**src/rtl/ctrl_seq_mc.sv**
```systemverilog
// Multi-channel FIR sequencer: fetches one pointer instruction per pass and walks every
// channel's circular sample window against the coefficient table, driving RAM/MAC/regfile strobes.
module ctrl_seq_mc #(
  parameter int REGFILE_ADDR_WIDTH = 2,
  parameter int DATA_ADDR_WIDTH    = 4,
  parameter int CH_NUM             = 2,
  parameter int CH_W               = 1
) (
  input  logic                                                  clk,
  input  logic                                                  rst,
  input  logic                                                  en,
  input  logic                                                  prog,
  input  logic                                                  iw_valid,
  input  logic [DATA_ADDR_WIDTH-1:0]                            load_coef_addr,
  input  logic [2+2*REGFILE_ADDR_WIDTH+4*DATA_ADDR_WIDTH-1:0]   instr_word,
  output logic                                                  ptr_req,
  output logic                                                  mac_init,
  output logic                                                  en_calc,
  output logic                                                  en_ram_pa,
  output logic                                                  en_ram_pb,
  output logic                                                  wr_ram_pa,
  output logic                                                  wr_ram_pb,
  output logic                                                  regf_rd,
  output logic                                                  regf_wr,
  output logic                                                  regf_en,
  output logic                                                  new_in,
  output logic                                                  new_out,
  output logic [CH_W+DATA_ADDR_WIDTH-1:0]                       data_addr,
  output logic [DATA_ADDR_WIDTH-1:0]                            coef_addr,
  output logic [REGFILE_ADDR_WIDTH-1:0]                         ares,
  output logic [REGFILE_ADDR_WIDTH-1:0]                         aerr,
  output logic [CH_W-1:0]                                       ch_idx
);

  // state     | meaning
  // IDLE      | parked; prog=1 streams coefficient writes to coef RAM
  // PTR_REQ   | requesting next instruction, waits for iw_valid
  // CALC_INIT | clear MAC, first tap of current channel, read error reg
  // CALC      | remaining taps, circular sample pointer walk
  // LOAD      | write result; next channel or next instruction

  localparam int DAW  = DATA_ADDR_WIDTH;
  localparam int RAW  = REGFILE_ADDR_WIDTH;
  localparam int IW_W = 2 + 2*RAW + 4*DAW;
  localparam logic [CH_W-1:0] CH_LAST = CH_W'(CH_NUM - 1);

  typedef enum logic [2:0] {
    S_IDLE,
    S_PTR_REQ,
    S_CALC_INIT,
    S_CALC,
    S_LOAD
  } state_t;

  state_t            state;
  state_t            state_nxt;
  logic [IW_W-1:0]   instr_q;
  logic [DAW:0]      tap_cnt;
  logic [DAW-1:0]    samp_ptr;
  logic [DAW-1:0]    coef_cnt;

  logic [DAW-1:0]    coef_ptr;
  logic [DAW-1:0]    hptr;
  logic [DAW-1:0]    lptr;
  logic [DAW-1:0]    bptr;
  logic [RAW-1:0]    error_reg;
  logic [RAW-1:0]    result_reg;
  logic              startups_f;
  logic              lstg_f;

  logic [DAW:0]      taps_m1;
  logic              last_ch;
  logic              abort;
  logic [DAW-1:0]    samp_src;
  logic [DAW-1:0]    samp_step;

  assign coef_ptr   = instr_q[DAW-1:0];
  assign hptr       = instr_q[2*DAW-1:DAW];
  assign lptr       = instr_q[3*DAW-1:2*DAW];
  assign bptr       = instr_q[4*DAW-1:3*DAW];
  assign error_reg  = instr_q[4*DAW+RAW-1:4*DAW];
  assign result_reg = instr_q[4*DAW+2*RAW-1:4*DAW+RAW];
  assign startups_f = instr_q[4*DAW+2*RAW];
  assign lstg_f     = instr_q[4*DAW+2*RAW+1];

  assign taps_m1 = {1'b0, hptr} - {1'b0, bptr};
  assign last_ch = (ch_idx == CH_LAST);
  assign abort   = en && prog && (state != S_IDLE);

  // Sample window walks downward and wraps from the base back to the head.
  assign samp_src  = (state == S_CALC_INIT) ? lptr : samp_ptr;
  assign samp_step = (samp_src == bptr) ? hptr : samp_src - DAW'(1);

  always_ff @(posedge clk) begin
    if (rst) begin
      state <= S_IDLE;
    end else begin
      state <= state_nxt;
    end
  end

  always_comb begin
    state_nxt = state;
    if (en) begin
      if (prog && (state != S_IDLE)) begin
        state_nxt = S_IDLE;
      end else begin
        case (state)
          S_IDLE:      if (!prog) state_nxt = S_PTR_REQ;
          S_PTR_REQ:   if (iw_valid) state_nxt = S_CALC_INIT;
          S_CALC_INIT: state_nxt = (taps_m1 == '0) ? S_LOAD : S_CALC;
          S_CALC:      if (tap_cnt == (DAW+1)'(1)) state_nxt = S_LOAD;
          S_LOAD:      state_nxt = last_ch ? S_PTR_REQ : S_CALC_INIT;
          default:     state_nxt = S_IDLE;
        endcase
      end
    end
  end

  always_ff @(posedge clk) begin
    if (rst) begin
      instr_q  <= '0;
      ch_idx   <= '0;
      tap_cnt  <= '0;
      samp_ptr <= '0;
      coef_cnt <= '0;
    end else if (en) begin
      if (abort) begin
        ch_idx <= '0;
      end else begin
        case (state)
          S_PTR_REQ: begin
            if (iw_valid) begin
              instr_q <= instr_word;
              ch_idx  <= '0;
            end
          end
          S_CALC_INIT: begin
            samp_ptr <= samp_step;
            coef_cnt <= coef_ptr + DAW'(1);
            tap_cnt  <= taps_m1;
          end
          S_CALC: begin
            samp_ptr <= samp_step;
            coef_cnt <= coef_cnt + DAW'(1);
            tap_cnt  <= tap_cnt - (DAW+1)'(1);
          end
          S_LOAD: begin
            ch_idx <= last_ch ? '0 : ch_idx + CH_W'(1);
          end
          default: ;
        endcase
      end
    end
  end

  // Strobes are gated by en; addresses follow the held registers so a stall keeps them stable.
  always_comb begin
    ptr_req   = 1'b0;
    mac_init  = 1'b0;
    en_calc   = 1'b0;
    en_ram_pa = 1'b0;
    en_ram_pb = 1'b0;
    wr_ram_pb = 1'b0;
    regf_rd   = 1'b0;
    regf_wr   = 1'b0;
    regf_en   = 1'b0;
    new_in    = 1'b0;
    new_out   = 1'b0;
    data_addr = {ch_idx, samp_ptr};
    coef_addr = coef_cnt;
    ares      = '0;
    aerr      = '0;
    case (state)
      S_IDLE: begin
        if (en && prog) begin
          en_ram_pb = 1'b1;
          wr_ram_pb = 1'b1;
          coef_addr = load_coef_addr;
        end
      end
      S_PTR_REQ: begin
        ptr_req = en;
      end
      S_CALC_INIT: begin
        mac_init  = en;
        en_calc   = en;
        en_ram_pa = en;
        en_ram_pb = en;
        regf_rd   = en;
        regf_en   = en;
        data_addr = {ch_idx, lptr};
        coef_addr = coef_ptr;
        aerr      = error_reg;
      end
      S_CALC: begin
        en_calc   = en;
        en_ram_pa = en;
        en_ram_pb = en;
      end
      S_LOAD: begin
        regf_wr = en;
        regf_en = en;
        ares    = result_reg;
        aerr    = error_reg;
        if (last_ch && !prog) begin
          new_out = en && lstg_f;
          new_in  = en && !startups_f;
        end
      end
      default: ;
    endcase
  end

  // Sample RAM writes belong to the input stage.
  assign wr_ram_pa = 1'b0;

endmodule

```
**config.mk**
```make
export PLATFORM = asap7
export DESIGN_NAME = ctrl_seq_mc
export DESIGN_NICKNAME = d
export VERILOG_FILES = /design/src/rtl/ctrl_seq_mc.sv
export SDC_FILE = /design/constraint.sdc
export NUM_CORES = 1
export LEC_CHECK = 0
export ABC_CLOCK_PERIOD_IN_PS = 480
export CAP_MARGIN = 0
export CORE_MARGIN = 2
export CORE_UTILIZATION = 23
export CORNER = BC
export DETAILED_ROUTE_END_ITERATION = 16
export DONT_BUFFER_PORTS = 1
export GPL_ROUTABILITY_DRIVEN = 0
export HOLD_SLACK_MARGIN = 5.0
export MAX_ROUTING_LAYER = M5
export PLACE_DENSITY = 0.46
export RECOVER_POWER = 50
export SYNTH_ARGS = -nofsm -noshare
export SYNTH_HDL_FRONTEND = slang
export SYNTH_SLANG_ARGS = --single-unit
```
**constraint.sdc**
```tcl
# times in ps, capacitances in fF
create_clock -name clk -period 480 [get_ports clk]
set_input_delay 120 -clock clk [delete_from_list [all_inputs] [get_ports clk]]
set_output_delay 120 -clock clk [all_outputs]
set_load 2 [all_outputs]
```
**asap7_excerpts/config.mk**
```make
# From asap7/config.mk (excerpt)
# A value set with ?= is a default, which the design's own settings replace.
export DONT_USE_CELLS          = *x1p*_ASAP7* *xp*_ASAP7*
export DONT_USE_CELLS          += SDF* ICG*
export IO_PLACER_H             ?= M4
export IO_PLACER_V             ?= M5
export PLACE_DENSITY ?= 0.60
export MIN_ROUTING_LAYER       ?= M2
export MIN_CLK_ROUTING_LAYER   ?= M4
export MAX_ROUTING_LAYER       ?= M7
```
**asap7_excerpts/tech.lef**
```lef
# From asap7/lef/asap7_tech_1x_201209.lef (excerpt)
LAYER M1
  TYPE ROUTING ;
  DIRECTION VERTICAL ;
  PITCH 0.036 ;
  WIDTH 0.018 ;
END M1
LAYER M2
  TYPE ROUTING ;
  DIRECTION HORIZONTAL ;
  WIDTH 0.018 ;
  PITCH 0.045 0.036 ;
END M2
LAYER M3
  TYPE ROUTING ;
  DIRECTION VERTICAL ;
  PITCH 0.036 ;
  WIDTH 0.018 ;
END M3
LAYER M4
  TYPE ROUTING ;
  DIRECTION HORIZONTAL ;
  PITCH 0.048 ;
  WIDTH 0.024 ;
END M4
LAYER M5
  TYPE ROUTING ;
  DIRECTION VERTICAL ;
  PITCH 0.048 ;
  WIDTH 0.024 ;
END M5
LAYER M6
  TYPE ROUTING ;
  DIRECTION HORIZONTAL ;
  PITCH 0.064 ;
  WIDTH 0.032 ;
END M6
LAYER M7
  TYPE ROUTING ;
  DIRECTION VERTICAL ;
  PITCH 0.064 ;
  WIDTH 0.032 ;
  TYPE ROUTING ;
  DIRECTION VERTICAL ;
END M7
# From asap7/lef/asap7sc7p5t_28_R_1x_220121a.lef (excerpt)
SITE asap7sc7p5t
  CLASS CORE ;
  SIZE 0.054 BY 0.270 ;
END asap7sc7p5t
```
**asap7_excerpts/setRC.tcl**
```tcl
# From asap7/setRC.tcl (excerpt)
# Resistance in kohm and capacitance in fF, per um of wire. Final timing uses extracted values instead.
set_layer_rc -layer M2 -resistance 4.62311E-02 -capacitance 1.84542E-01
set_layer_rc -layer M3 -resistance 3.63251E-02 -capacitance 1.53955E-01
set_layer_rc -layer M4 -resistance 2.03083E-02 -capacitance 1.89434E-01
set_layer_rc -layer M5 -resistance 1.93005E-02 -capacitance 1.71593E-01
set_layer_rc -layer M6 -resistance 1.18619E-02 -capacitance 1.76146E-01
set_layer_rc -layer M7 -resistance 1.25311E-02 -capacitance 1.47030E-01
set_wire_rc -signal -resistance 3.23151E-02 -capacitance 1.73323E-01
set_wire_rc -clock -resistance 5.13971E-02 -capacitance 1.44549E-01
```
**asap7_excerpts/cells.lib**
```liberty
/* Parts of the Liberty data used for synthesis and timing (excerpt, values as in the source).
   Cells: for some kinds of gate, the type with the most instances after synthesis of run 1. Some
   cells of the worst setup path after layout of run 1 are included. Delay tables are given for some
   arcs of that path, cut to the rows and columns near its slews and loads. The other tables are
   samples, cut to their first index points. All files have the units and conditions of the first.
   Other cells, attributes and tables are omitted. */
/* asap7/lib/NLDM/asap7sc7p5t_INVBUF_RVT_FF_nldm_220122.lib.gz */
library (asap7sc7p5t_INVBUF_RVT_FF_nldm_211120) {
  delay_model : table_lookup;
  capacitive_load_unit (1,ff);
  leakage_power_unit : "1pW";
  time_unit : "1ps";
  voltage_unit : "1V";
  nom_temperature : 0;
  nom_voltage : 0.77;
  operating_conditions (PVT_0P77V_0C) {
    process : 1;
    temperature : 0;
    voltage : 0.77;
  }
  lu_table_template (delay_template_7x7_x1) {
    variable_1 : input_net_transition;
    variable_2 : total_output_net_capacitance;
  }
  cell (INVx1_ASAP7_75t_R) {
    area : 0.04374;
    leakage_power () {
      value : 32.6162;
    }
    pin (Y) {
      direction : output;
      function : "!A";
      timing () {
        related_pin : "A";
        timing_sense : negative_unate;
        timing_type : combinational;
        cell_fall (delay_template_7x7_x1) {
          index_1 ("40, 80, 160");
          index_2 ("5.76, 11.52");
          values ( \
            "27.2499, 40.9069", \
            "35.6269, 53.035", \
            "45.8437, 69.4384" \
          );
        }
      }
    }
    pin (A) {
      direction : input;
      capacitance : 0.683716;
    }
  }
}
/* asap7/lib/NLDM/asap7sc7p5t_OA_RVT_FF_nldm_211120.lib.gz */
library (asap7sc7p5t_OA_RVT_FF_nldm_211120) {
  cell (OA211x2_ASAP7_75t_R) {
    area : 0.11664;
    leakage_power () {
      value : 109.87;
    }
    pin (Y) {
      direction : output;
      function : "(A1 * B * C) + (A2 * B * C)";
    }
    pin (A1) {
      direction : input;
      capacitance : 0.541166;
    }
    pin (A2) {
      direction : input;
      capacitance : 0.570419;
    }
    pin (B) {
      direction : input;
      capacitance : 0.437017;
    }
    pin (C) {
      direction : input;
      capacitance : 0.447261;
    }
  }
}
/* asap7/lib/NLDM/asap7sc7p5t_SIMPLE_RVT_FF_nldm_211120.lib.gz */
library (asap7sc7p5t_SIMPLE_RVT_FF_nldm_250407) {
  lu_table_template (delay_template_7x7) {
    variable_1 : input_net_transition;
    variable_2 : total_output_net_capacitance;
  }
  cell (AND2x2_ASAP7_75t_R) {
    area : 0.08748;
    pin (Y) {
      direction : output;
      function : "(A * B)";
      timing () {
        related_pin : "A";
        timing_sense : positive_unate;
        timing_type : combinational;
        cell_fall (delay_template_7x7) {
          index_1 ("40, 80");
          index_2 ("2.88, 5.76");
          values ( \
            "27.4386, 31.3662", \
            "35.0937, 39.1746" \
          );
        }
      }
    }
    pin (A) {
      direction : input;
      capacitance : 0.565527;
    }
    pin (B) {
      direction : input;
      capacitance : 0.577011;
    }
  }
  cell (NAND2x1_ASAP7_75t_R) {
    area : 0.08748;
    cell_leakage_power : 73.0228;
    leakage_power () {
      value : 73.0228;
    }
    pin (Y) {
      direction : output;
      function : "(!A) + (!B)";
    }
    pin (A) {
      direction : input;
      capacitance : 1.07898;
    }
    pin (B) {
      direction : input;
      capacitance : 1.08055;
    }
  }
  cell (NOR2x1_ASAP7_75t_R) {
    area : 0.08748;
    pin (Y) {
      direction : output;
      function : "(!A * !B)";
      timing () {
        related_pin : "B";
        timing_sense : negative_unate;
        timing_type : combinational;
        cell_rise (delay_template_7x7) {
          index_1 ("10, 20");
          index_2 ("1.44, 2.88");
          values ( \
            "9.4301, 13.2457", \
            "11.9025, 16.3684" \
          );
        }
      }
    }
    pin (A) {
      direction : input;
      capacitance : 1.08944;
    }
    pin (B) {
      direction : input;
      capacitance : 1.10419;
    }
  }
  cell (OR3x1_ASAP7_75t_R) {
    area : 0.08748;
    pin (Y) {
      direction : output;
      function : "(A) + (B) + (C)";
      timing () {
        related_pin : "C";
        timing_sense : positive_unate;
        timing_type : combinational;
        cell_fall (delay_template_7x7) {
          index_1 ("20, 40, 80, 160");
          index_2 ("5.76, 11.52");
          values ( \
            "36.5426, 50.231", \
            "39.4055, 53.1461", \
            "43.787, 57.6517", \
            "51.0964, 65.1403" \
          );
        }
      }
    }
    pin (A) {
      direction : input;
      capacitance : 0.653695;
    }
    pin (B) {
      direction : input;
      capacitance : 0.613187;
    }
    pin (C) {
      direction : input;
      capacitance : 0.646268;
    }
  }
}
/* asap7/lib/NLDM/asap7sc7p5t_SEQ_RVT_FF_nldm_220123.lib */
library (asap7sc7p5t_SEQ_RVT_FF_nldm_220123) {
  lu_table_template (delay_template_7x7) {
    variable_1 : input_net_transition;
    variable_2 : total_output_net_capacitance;
  }
  power_lut_template (passive_power_template_7x1) {
    variable_1 : input_transition_time;
  }
  cell (DFFHQNx1_ASAP7_75t_R) {
    area : 0.2916;
    leakage_power () {
      value : 150.698;
    }
    pin (QN) {
      direction : output;
      function : "IQN";
      timing () {
        related_pin : "CLK";
        timing_sense : non_unate;
        timing_type : rising_edge;
        cell_rise (delay_template_7x7) {
          index_1 ("10, 20");
          index_2 ("5.76, 11.52, 23.04");
          values ( \
            "53.2093, 69.1807, 99.5755", \
            "55.7888, 71.7458, 102.15" \
          );
        }
      }
    }
    pin (CLK) {
      direction : input;
      capacitance : 0.52201;
      internal_power () {
        when : "(!D * !QN)";
        fall_power (passive_power_template_7x1) {
          index_1 ("5, 10, 20");
          values ( \
            "0.729938, 0.724046, 0.718802" \
          );
        }
      }
    }
    pin (D) {
      direction : input;
      capacitance : 0.62135;
    }
    ff (IQN,IQNN) {
      clocked_on : "CLK";
      next_state : "!D";
    }
  }
}
```
; Yosys cells after proc, flatten, opt, wreduce, memory -nomap -nowiden
; Index checks and enable logic that the tools add are counted.
[totals]
ff_bits = 39
wordCells = 75
mem_count = 0
out_inout_bits = 26
mem_bits_ro = 0
latchBits = 0
ram_bits = 0
[op_classes]
n_lt_le_gt_ge = 0
shift = 0
multipliers = 0
eq_ne = 10
n_mux = 32
bitwise_logic = 1
reduce_logical = 20
addsub = 6
n_div = 0
[ops]
columns = operator, count
row1 = two-way mux 4 bit, 4
row2 = one-hot mux 4 bit (2 select lines), 2
row3 = two-way mux 3 bit, 5
row4 = one-hot mux 3 bit (5 select lines), 1
row5 = two-way mux 1 bit, 14
row6 = "inequality test 3 bit, second input constant", 4
row7 = one-hot mux 5 bit (2 select lines), 1
row8 = AND reduction 3 bit, 3
row9 = "adder 4 x 1 -> 4 bit, second input constant", 2
row10 = AND reduction 4 bit, 2
row11 = "equality test 3 x 2 -> 1 bit, second input constant", 2
row12 = logical AND 1 bit, 6
row13 = two-way mux 2 bit, 3
row14 = nonzero test 3 bit, 2
row15 = "equality test 5 x 1 -> 1 bit, second input constant", 1
row16 = zero test 5 bit, 1
row17 = subtractor 4 x 4 -> 5 bit, 1
row18 = "subtractor 5 x 1 -> 5 bit, second input constant", 1
row19 = equality test 4 bit, 1
row20 = one-hot mux 1 bit (2 select lines), 2
row21 = OR reduction 2 bit, 2
row22 = "subtractor 4 x 1 -> 4 bit, second input constant", 1
row23 = "equality test 3 x 1 -> 1 bit, second input constant", 1
row24 = "equality test 3 bit, second input constant", 1
row25 = other kinds (5), 6

; Longest topological paths before layout
; Gate-level depths: netlist of run 1.
[logic_depth]
ltp_word = 5
ltp_mapped = 8
depth_no_buf = 8

; Worst setup path after synthesis of run 1
; No wires, ideal clock.
[synth_timing]
path_type = input port to output port
start = input port prog
end = output port coef_addr[1]
path_buffers = 1
arrival_ps = 217.4
stages = 5
t_required_ps = 360.0
path_slack_ps = 142.6
path_cell_list = BUFx2 AO21x1 AND3x1 NOR2x1 AO221x1
[synth_via]
elab_chain_len = 3
[synth_lines]
columns = item, line_no
row1 = start: declaration, 12  ; input logic prog,
row2 = logical AND 1 bit, 176  ; if (en && prog) begin
row3 = two-way mux 4 bit, 176
row4 = one-hot mux 4 bit (2 select lines), 174  ; case (state)
row5 = end: declaration, 29  ; output logic [DATA_ADDR_WIDTH-1:0] coef_addr,
; Every way passes these cells.

; Worst setup path in the final report of run 1
[layout_timing]
start = register state[2]
end = output port aerr[0]
[layout_via]
elab_chain_len = 3
word_cells_on_any_way = 4
classes_between = 2 x eq/ne / 1 x mux / 1 x reduce/logical
[layout_lines]
columns = item, line_no
row1 = start: declaration, 55  ; state_t state;
row2 = start signal: assignment, 98  ; state <= state_nxt;
row3 = equality test 3 x 2 -> 1 bit / equality test 3 bit (equally long branches), 174
row4 = OR reduction 2 bit (no source line) (*), --
row5 = two-way mux 2 bit (*), 174
row6 = end: declaration, 31  ; output logic [REGFILE_ADDR_WIDTH-1:0] aerr,
; Mark *: on every way between the ends. The rest lies on a longest branch, timed or not.

; Cells and area after synthesis of run 1, for the excerpt's cell types
[synth_cell_usage]
columns = cell_type, count, area_um2
row1 = DFFHQNx1, 39, 11.372
row2 = NAND2x1, 33, 2.887
row3 = INVx1, 31, 1.356
row4 = OA211x2, 30, 3.499
row5 = NOR2x1, 16, 1.400
row6 = OR3x1, 15, 1.312
row7 = AND2x2, 7, 0.612
row8 = other types (35), 144, 16.228
row9 = all cells, 315, 38.666

; Slew, load and delay along the final worst setup path of run 1
; With extracted wires. A load is pins plus wire; the timer also models wire resistance, so a delay can differ from the table's value at that load.
[layout_path_start]
path_type = flip-flop to output port
launch_clock_arrival_ps = 42.0
[layout_path_arcs]
columns = cell_type, arc, edges, input_wire_delay_ps, input_transition_ps, load_fF, arc_delay_ps
row1 = DFFHQNx1, CLK->QN, rise->rise, 0.0, 18.7, 12.36, 72.9
row2 = INVx1, A->Y, rise->fall, 1.6, 82.3, 6.06, 36.4
row3 = OR3x1, C->Y, fall->fall, 0.6, 48.7, 7.87, 44.8
row4 = AND2x2, A->Y, fall->fall, 1.0, 45.9, 3.88, 29.7
row5 = NOR2x1, B->Y, fall->rise, 0.5, 14.7, 2.34, 13.0
[layout_capture]
arrival_ps = 243.1
t_required_ps = 360.0
path_slack_ps = 116.9

==> metrics.cfg, run 1 <==
[clock_tree]
cts_resized = 0
clockBufferDepth = 2
post-cts-setup-buffers = 0
cts_sinks = 39
cts-root-buf = BUFx4
cts_tree = built
clock_latency_ps = 43
htree_levels = 2
clk_pin_slew_ps = 19
cts_hold_buf = 0
cts_buffers = 5

[setup_path]
crit_chain = INVx1 > OR3x1 > AND2x2 > NOR2x1
r2r_setup_slack_ps = 184
worstSetupEndpointType = output port
cp_slowest_cell = DFFHQNx1
start_kind = register
critPathKind = register to output port
crit_start = state[2]$_SDFFE_PP0P_
cp_data_arrival_time_ps = 243
worstPathRequired_ps = 360
r2r-start = state[0]$_SDFFE_PP0P_
worst-path-max-fanout = 16
slowest_delay_ps = 73

[synthesis]
syn_nets = 347
synth_ff_type = DFFHQNx1
synth-seq-cells = 39
ys_types = 42
ys_async_sr_fraction_pct = 0
synth_most_common_cell = DFFHQNx1
netlist_area_um2 = 38.67
yosysSeqAreaShare_pct = 29.41
yosysWarnings = 1
synth_top_area_share_pct = 29.41
synthTopCellsByCount = DFFHQNx1, NAND2x1, INVx1
synthCells = 315
synth.area.top_cells = DFFHQNx1, OA211x2, NAND2x1, BUFx2, NOR2x1
synth_top_area_cell = DFFHQNx1
synth.avg_cell_area_um2 = 0.1227

[power]
p_clk_share_pct = 36.1
cellInternalPower_mw = 0.1991
peakVddDrop_mv = 1.781
power.switching_mw = 0.07221
swShare_pct = 26.61
leakage_nw = 24.84
combPwrFrac_pct = 15.4
pwr-share-seq_pct = 48.5
power_density_mw_per_mm2 = 6735

[final_layout]
insertedDiodeCount = 0
layout-drive-gt1-share_pct = 26.01
fin_util_pct = 24.60
nets = 328
area_growth_pct = 4.186
nFillCells = 717

[floorplanning]
die_w_um = 16.97
dieArea_um2 = 287.8
row_count = 47
initial_utilization_pct = 23.61
ioPinCount = 57
die_h_um = 16.97
coreArea_um2 = 163.8

[timing]
relSlewSlack_pct = 58.78
finalSetupViolations = 0
drv_slew = 0
hold_viol = 0
post-route-period-util_pct = 75.65
max_freq_mhz = 2754
fin_crit_ps = 363.1
fin_worst_skew_ps = 3.050
worst_pin_slew_ps = 131.9
rsz0062_at_grt = no
setup-tns-final_ps = 0

[route]
wl_m4_um = 128
top_layer = M5
ant_nets = 0
via_count = 2868
drt_wl_total_um = 957
drtPass1Iterations = 4
dr_wl_m3_um = 382
drt-vias-per-instance = 7.354
avgRoutedWirePerCell_um = 2.454
drt-m2-wl_um = 392
drc = 0
drt_iter0_markers = 61

[outcome]
outcome = completed

[grt]
grt_max_degree = 32
first_global_vias = 2561
gr-total-overflow = 0
grt_util_all_layers_pct = 5.171
grt_pass1_wl_um = 1442

[min_path]
min_from = tap_cnt[4]$_SDFFE_PP0P_
holdCritPathClass = register to register

[placed_design]
port_buffers = 0
hpwlAfterDp_um = 735.2

[flow_run]
cap_violations = 0

-- cells in the final DEF, fill, tap and decap left out, drive strengths merged --
master and count:
AO31 1, AO22 1, NOR2 16, AO32 1
AO33 1, OR5 4, OA22 1, AND3 6
OR3 15, AO211 1, NAND3 4, OAI21 6
OA21 10, TIELO 1, XNOR2 6, AO221 9
AND4 10, OR2 4, FA 1, DFFHQN 39
OR4 4, OA211 30, XOR2 4, AOI211 3
AO21 15, INV 35, AOI21 8, OAI22 3
BUF 7, AND5 5, NAND2 33, AOI221 1
MAJ 2, AND2 7, AOI22 2
-- power by group through the flow --
stage	sequential (mW)	combinational (mW)	clock [mW]
floorplan	0.134	0.0444	0
global placement	0.137	0.0421	0
detailed placement	0.137	0.0422	0
CTS	0.132	0.0423	0.0996
global route	0.132	0.0441	0.104
finish	0.132	0.0417	0.0981
-- worst max-delay path: cells and delay by family, from the launching register on --
kind          cells  cell delay, ps
buf+inv           1              36
flops             1              73
simple gates      3              88
-- sequential cells by signal, indices dropped and copies added (netlist names) --
name      cells
state         3
tap_cnt       5
coef_cnt      4
ch_idx        1
samp_ptr      4
instr_q      22
-- kinds of logic after synthesis --
group	count (synthesis)	synth area share (%)
compound gates	93	29.15
buf+inv	61	9.578
fa+ha+maj	3	1.207
simple gates	108	26.40
xor+xnor	10	4.148
other cells	1	0.1131
flops	39	29.41
-- metrics by stage --
step | setup WS [ps] | instance area [um^2] | hold WS (ps) | cells | total power [mW]
finish | 116.9 | 40.28 | 48.23 | 390 | 0.2713
global placement | 152.2 | 39.37 | 47.11 | 383 | 0.1787
floorplan | 142.6 | 38.67 | 45.20 | 315 | 0.1783
CTS | 134.4 | 40.39 | 48.22 | 390 | 0.2736
detailed placement | 153.2 | 39.37 | 47.08 | 383 | 0.1787
global route | 107.1 | 40.28 | 48.96 | 390 | 0.2795
-- final cells by class --
type                    count  area, um^2  share of cell area, %
well taps                  94       2.741                  6.804
tie cells                   1     0.04374                 0.1086
flip-flops and latches     39       11.37                  28.23
clock inverters             1     0.07290                 0.1810
clock buffers               6      0.9477                  2.353
repair buffers              1     0.07290                 0.1810
multi-input cells         214       23.55                  58.45
inverters                  34       1.487                  3.692
-- final timing paths --
kind | endpoint | cells after the start
max | aerr[0] | 4
min | tap_cnt[4]$_SDFFE_PP0P_ | 1
max reg2reg | instr_q[2]$_SDFFE_PP0P_ | 6
min reg2reg | tap_cnt[4]$_SDFFE_PP0P_ | 1
-- layer usage --
layer  vias to the layer above  GRT usage, %
M7                           -             -
M6                           0             -
M5                           0         1.684
M4                          42         2.853
M3                         162         6.474
M2                        1582         8.738
M1                        1082             -
Power figures use the tool's default switching activity.
==> run 2, diff against run 1 <==
ABC_AREA = 1   (was unset)
ABC_CLOCK_PERIOD_IN_PS = 335   (was 480)
clock period = 335 ps   (was 480 ps; I/O delays follow)
==> run 2 against run 1 <==
Global-route usage shrank 0.30 points; sequential share of layout area is 2.4 points lower; combinational power up 76%; critical path depth is the same; die area rose by 8.2%; synthesized area increased by 11%; sequential cell count is the same; largest power group unchanged; highest routed layer unchanged.
==> metrics.cfg, run 2 <==
[setup_path]
crit_chain = INVx1 > AND3x1 > AND2x2 > AND4x1
cp_slowest_cell = DFFHQNx1
worstPathRequired_ps = 251  ; -109 ps
worst-path-max-fanout = 9  ; -7
slowest_delay_ps = 58  ; -15 ps
cp_data_arrival_time_ps = 227  ; -16 ps
critPathKind = register to output port
start_kind = register
worstSetupEndpointType = output port

[grt]
grt_pass1_wl_um = 1441  ; about the same
grt_max_degree = 28  ; -13%
grt_util_all_layers_pct = 4.867  ; -0.30 points
first_global_vias = 2597  ; +1.4%
gr-total-overflow = 0  ; unchanged

[route]
drc = 0  ; unchanged
drt_iter0_markers = 44  ; -28%
drtPass1Iterations = 4  ; unchanged
drt_wl_total_um = 948  ; -0.94%
ant_nets = 0  ; unchanged
drt-vias-per-instance = 6.491  ; -12%
via_count = 2856  ; -0.42%
avgRoutedWirePerCell_um = 2.155  ; -12%

[clock_tree]
cts_sinks = 39  ; unchanged
cts_tree = built
clk_pin_slew_ps = 18  ; about the same
clock_latency_ps = 42  ; about the same
clockBufferDepth = 2  ; unchanged
cts-root-buf = BUFx4
cts_buffers = 5  ; unchanged
htree_levels = 2  ; unchanged
cts_hold_buf = 0  ; unchanged
post-cts-setup-buffers = 0  ; unchanged
cts_resized = 0  ; unchanged

[final_layout]
layout-drive-gt1-share_pct = 23.39  ; -2.6 points
insertedDiodeCount = 0  ; unchanged
design_area_um2 = 44.02  ; +9.3%
largest_register = instr_q
nFillCells = 813  ; +13%
reg_top3 = instr_q x22, tap_cnt x5
largest_reg_flops = 22  ; unchanged
multi_input_area_um2 = 26.43  ; +12%
seq_area_um2 = 11.37  ; unchanged
area_growth_pct = 2.793
nets = 373  ; +14%
mostFrequentLayoutCells = NAND2x1, INVx1, DFFHQNx1, AOI21x1, OA211x2
final_common_cell = NAND2x1

[power]
peakVddDrop_mv = 1.871  ; +5.0%
leakage_nw = 27.38  ; +10%
power_density_mw_per_mm2 = 8578  ; +27%

[timing]
max_freq_mhz = 3222
finalSetupViolations = 0  ; unchanged
rsz0062_at_grt = no
drv_slew = 0  ; unchanged
setup-tns-final_ps = 0  ; unchanged
post-route-period-util_pct = 92.66
worst_pin_slew_ps = 121.5  ; -10.39 ps
hold_viol = 0  ; unchanged
relSlewSlack_pct = 62.02  ; +3.2 points
fin_crit_ps = 310.4
fin_worst_skew_ps = 2.355  ; -0.6952 ps

[synthesis]
ys_types = 36  ; -14%
synth-seq-cells = 39  ; unchanged
ys_async_sr_fraction_pct = 0  ; unchanged
synthCells = 356  ; +13%
synth.area.top_cells = DFFHQNx1, NAND2x1, AOI21x1, OA211x2, OAI21x1
yosysSeqAreaShare_pct = 26.56  ; -2.9 points
synth.avg_cell_area_um2 = 0.1203  ; -2.0%
synth_top_area_cell = DFFHQNx1
synthTopCellsByCount = NAND2x1, INVx1, DFFHQNx1
synth_ff_type = DFFHQNx1
yosysWarnings = 1  ; unchanged
netlist_area_um2 = 42.82  ; +11%
syn_nets = 388  ; +12%
synth_most_common_cell = NAND2x1
synth_top_area_share_pct = 26.56  ; -2.9 points

[floorplanning]
initial_utilization_pct = 23.88  ; +0.27 points
row_count = 49  ; +4.3%
die_h_um = 17.64  ; +4.0%
coreArea_um2 = 179.3  ; +9.5%
dieArea_um2 = 311.3  ; +8.2%
ioPinCount = 57  ; unchanged
die_w_um = 17.64  ; +4.0%

[min_path]
holdCritPathClass = primary input to register

[placed_design]
hpwlAfterDp_um = 775.5  ; +5.5%
place_area_um2 = 43.52  ; +11%
port_buffers = 0  ; unchanged

[outcome]
outcome = completed

[flow_run]
cap_violations = 0  ; unchanged

run 2: cell types whose count changed after synthesis, sizes merged, moves of 7 or more:
cell   delta
OAI21    +18
OR3      -14
AOI21    +22
AND4      -7
AO21      +8
NOR3      +8
NOR2     +13
INV      +13
NAND2    +22
run 2: area by class of cell:
cell class	instances	share of cell area [%]
Clock buffer	8	1.855
Inverter	47	4.935
Multi-Input combinational cell	243	60.05
Sequential cell	39	25.84
Tap cell	98	6.492
Tie cell	1	0.09937
Timing Repair Buffer	4	0.7287
run 2: through the flow:
step	utilization, %	hold slack, ps	setup WS [ps]	power [mW]	std cells
after global placement	24.27	45.56	75.33	0.2710	432
after CTS	24.73	33.97	27.17	0.3822	440
after floorplan	-	43.99	82.13	0.2700	356
after global routing	24.55	35.39	15.72	0.3890	440
final	24.55	37.80	24.60	0.3776	440
after detailed placement	24.27	46.29	70.53	0.2715	432
run 2: cells by family (layout without fill, tap and decap cells):
group                    after synthesis  in the layout  share of synthesized area, %
other                                  1              1                        0.1021
AO/OA/AOI/OAI                        119            119                         30.88
flip-flops                            39             39                         26.56
buffers and inverters                 73             59                         11.17
AND/OR/NAND/NOR                      111            111                         26.29
XOR/XNOR                              12             12                         4.528
adder cells (fa/ha/maj)                1              1                        0.4767
run 2: metal layers:
layer  up-vias  global-route usage, %  routed length (um)
M7           -                      -                   0
M6           0                      -                   0
M5           0                  1.007                  30
M4          25                  3.178                 144
M3         130                  5.660                 362
M2        1567                  8.811                 411
M1        1134                      -                   -
run 2: worst max-delay path, delay by kind of cell, from the launching register on:
kind / cells / cell delay [ps]
flip-flops: 1 / 58
buffers and inverters: 1 / 28
AND/OR/NAND/NOR: 3 / 95
run 2: worst paths after layout:
kind                               to  cells past startpoint                startpoint  slack, ps
max                           new_out                      4     state[2]$_SDFFE_PP0P_         25
max reg2reg   tap_cnt[1]$_SDFFE_PP0P_                      6     state[1]$_SDFFE_PP0P_         33
min reg2reg  coef_cnt[3]$_SDFFE_PP0P_                      2  coef_cnt[3]$_SDFFE_PP0P_         47
min             state[2]$_SDFFE_PP0P_                      1                       rst         38
run 2: where the power goes:
| part | total (mW) | internal [mW] | switching, mW |
|---|---|---|---|
| Clock | 0.115 | 0.0540 | 0.0606 |
| Combinational | 0.0736 | 0.0293 | 0.0443 |
| Sequential | 0.189 | 0.182 | 0.00735 |
| Total | 0.378 | 0.265 | 0.112 |
==> run 3, diff against run 2 <==
GPL_TIMING_DRIVEN = 0   (was unset)
==> run 3 against run 2 <==
Sequential cell count is the same; design area rose by 4.3%; worst setup slack got worse by 11 ps; fmax fell by 3.4%; total power up 1.8%; non-clock buffer count increased by 22; utilization increased by 1.1 points; sequential power is essentially flat; worst hold slack improved by 5.8 ps; critical endpoint is now coef_addr[1]; largest power group unchanged.
==> metrics.cfg, run 3 (same netlist as run 2, synthesis figures left out) <==
[outcome]
outcome = completed

[clock_tree]
cts_hold_buf = 0  ; unchanged
clockBufferDepth = 2  ; unchanged
htree_levels = 2  ; unchanged
post-cts-setup-buffers = 0  ; unchanged
cts_sinks = 39  ; unchanged
cts_resized = 0  ; unchanged
cts-root-buf = BUFx4
cts_buffers = 5  ; unchanged
clk_pin_slew_ps = 18  ; about the same
clock_latency_ps = 43  ; about the same
cts_tree = built

[floorplanning]
coreArea_um2 = 179.3  ; unchanged
die_h_um = 17.64  ; unchanged
dieArea_um2 = 311.3  ; unchanged
initial_utilization_pct = 23.88  ; unchanged
ioPinCount = 57  ; unchanged
die_w_um = 17.64  ; unchanged
row_count = 49  ; unchanged

[route]
drt-vias-per-instance = 6.294  ; -3.0%
avgRoutedWirePerCell_um = 2.229  ; +3.5%
ant_nets = 0  ; unchanged
drc = 0  ; unchanged
drtPass1Iterations = 4  ; unchanged
top_layer = M5
dr_wl_m3_um = 428  ; +18%
drt_iter0_markers = 37  ; -16%
wl_m4_um = 165  ; +15%
via_count = 2908  ; +1.8%
drt-m2-wl_um = 415  ; +0.97%
drt_wl_total_um = 1030  ; +8.6%

[timing]
post-route-period-util_pct = 95.90  ; +3.2 points
rsz0062_at_grt = no
worst_pin_slew_ps = 60.38  ; -61.14 ps
fin_crit_ps = 321.3  ; +10.87 ps
max_freq_mhz = 3113  ; -3.4%
finalSetupViolations = 0  ; unchanged
finalWorstSetupSlack_ps = 13.73  ; -10.87 ps
hold_viol = 0  ; unchanged
relSlewSlack_pct = 81.13  ; +19 points
setup-tns-final_ps = 0  ; unchanged
drv_slew = 0  ; unchanged
fin_worst_skew_ps = 2.265  ; -0.08944 ps

[final_layout]
fin_util_pct = 25.61  ; +1.1 points
largest_register = instr_q
area_growth_pct = 7.253
seq_area_um2 = 11.37  ; unchanged
reg_top3 = instr_q x22, tap_cnt x5
insertedDiodeCount = 0  ; unchanged
layout-drive-gt1-share_pct = 28.30  ; +4.9 points
nets = 395  ; +5.9%
largest_reg_flops = 22  ; unchanged
nFillCells = 823  ; +1.2%
mostFrequentLayoutCells = NAND2x1, INVx1, DFFHQNx1, AOI21x1, OA211x2
final_common_cell = NAND2x1
multi_input_area_um2 = 26.39  ; -0.17%

[setup_path]
critPathTopFamily = flip-flops
worst-path-max-fanout = 10  ; +1
worstSetupEndpointType = output port
crit_chain = NAND2x2 > BUFx12f > NOR2x2 > INVx1 > NOR2x1 > AO221x1
start_kind = register
worstPathRequired_ps = 251  ; about the same
critPathKind = register to output port
slowest_delay_ps = 56  ; -2 ps
crit_buf_inv = 2  ; +1
cp_slowest_cell = DFFHQNx1
cp_data_arrival_time_ps = 238  ; +11 ps

[placed_design]
hpwlAfterDp_um = 862.7  ; +11%
post-place-ws_ps = 62.42  ; -8.104 ps
port_buffers = 0  ; unchanged

[power]
power_density_mw_per_mm2 = 8368  ; -2.4%
power_mw = 0.3843  ; +1.8%
leakage_nw = 29.85  ; +9.0%
peakVddDrop_mv = 1.837  ; -1.8%

[grt]
first_global_vias = 2723  ; +4.9%
grt_max_degree = 12  ; -57%
grt_pass1_wl_um = 1520  ; +5.5%
gr-total-overflow = 0  ; unchanged
grt_util_all_layers_pct = 5.222  ; +0.35 points

[min_path]
holdCritPathClass = primary input to register

[flow_run]
cap_violations = 0  ; unchanged

==> run 3: cell count changes in the layout (fill, tap and decap cells not counted) <==
cell,delta
INVx2,+1
NOR2x1,+1
BUFx12f,+1
AND3x2,+1
BUFx6f,+2
AND3x1,-1
BUFx2,+19
INVx1,-1
NOR2x2,-1
==> run 3: routing by layer <==
| metal | track usage, % | vias up |
|---|---|---|
| M1 | - | 1177 |
| M2 | 8.861 | 1575 |
| M3 | 6.924 | 133 |
| M4 | 3.267 | 23 |
| M5 | 0.7588 | 0 |
| M6 | - | 0 |
| M7 | - | - |
==> run 3: final cells by class <==
| class | instances | share of cell area [%] |
|---|---|---|
| buffer | 26 | 4.921 |
| clock buffer | 8 | 1.778 |
| inverter | 47 | 4.762 |
| multi-input combinational | 243 | 57.46 |
| sequential | 39 | 24.76 |
| tap | 98 | 6.222 |
| tie | 1 | 0.09524 |
==> run 3: worst paths after layout <==
kind | slack (ps) | end | from | depth (start not counted)
max | 14 | coef_addr[1] | state[0]$_SDFFE_PP0P_ | 6
min | 44 | samp_ptr[3]$_SDFFE_PP0P_ | rst | 2
min reg2reg | 46 | coef_cnt[3]$_SDFFE_PP0P_ | coef_cnt[3]$_SDFFE_PP0P_ | 2
max reg2reg | 82 | tap_cnt[1]$_SDFFE_PP0P_ | state[1]$_SDFFE_PP0P_ | 8
==> run 3: report_power, final <==
part	switching (mW)	total [mW]	internal (mW)
Clock	0.0603	0.114	0.0540
Sequential	0.00506	0.187	0.182
Combinational	0.0500	0.0829	0.0329
==> run 3: through the flow <==
stage	area, um^2	hold slack, ps	cells
floorplan	42.82	43.99	356
global placement	45.68	45.32	454
detailed placement	45.68	45.66	454
CTS	46.50	42.96	462
global route	45.93	42.98	462
finish	45.93	43.62	462
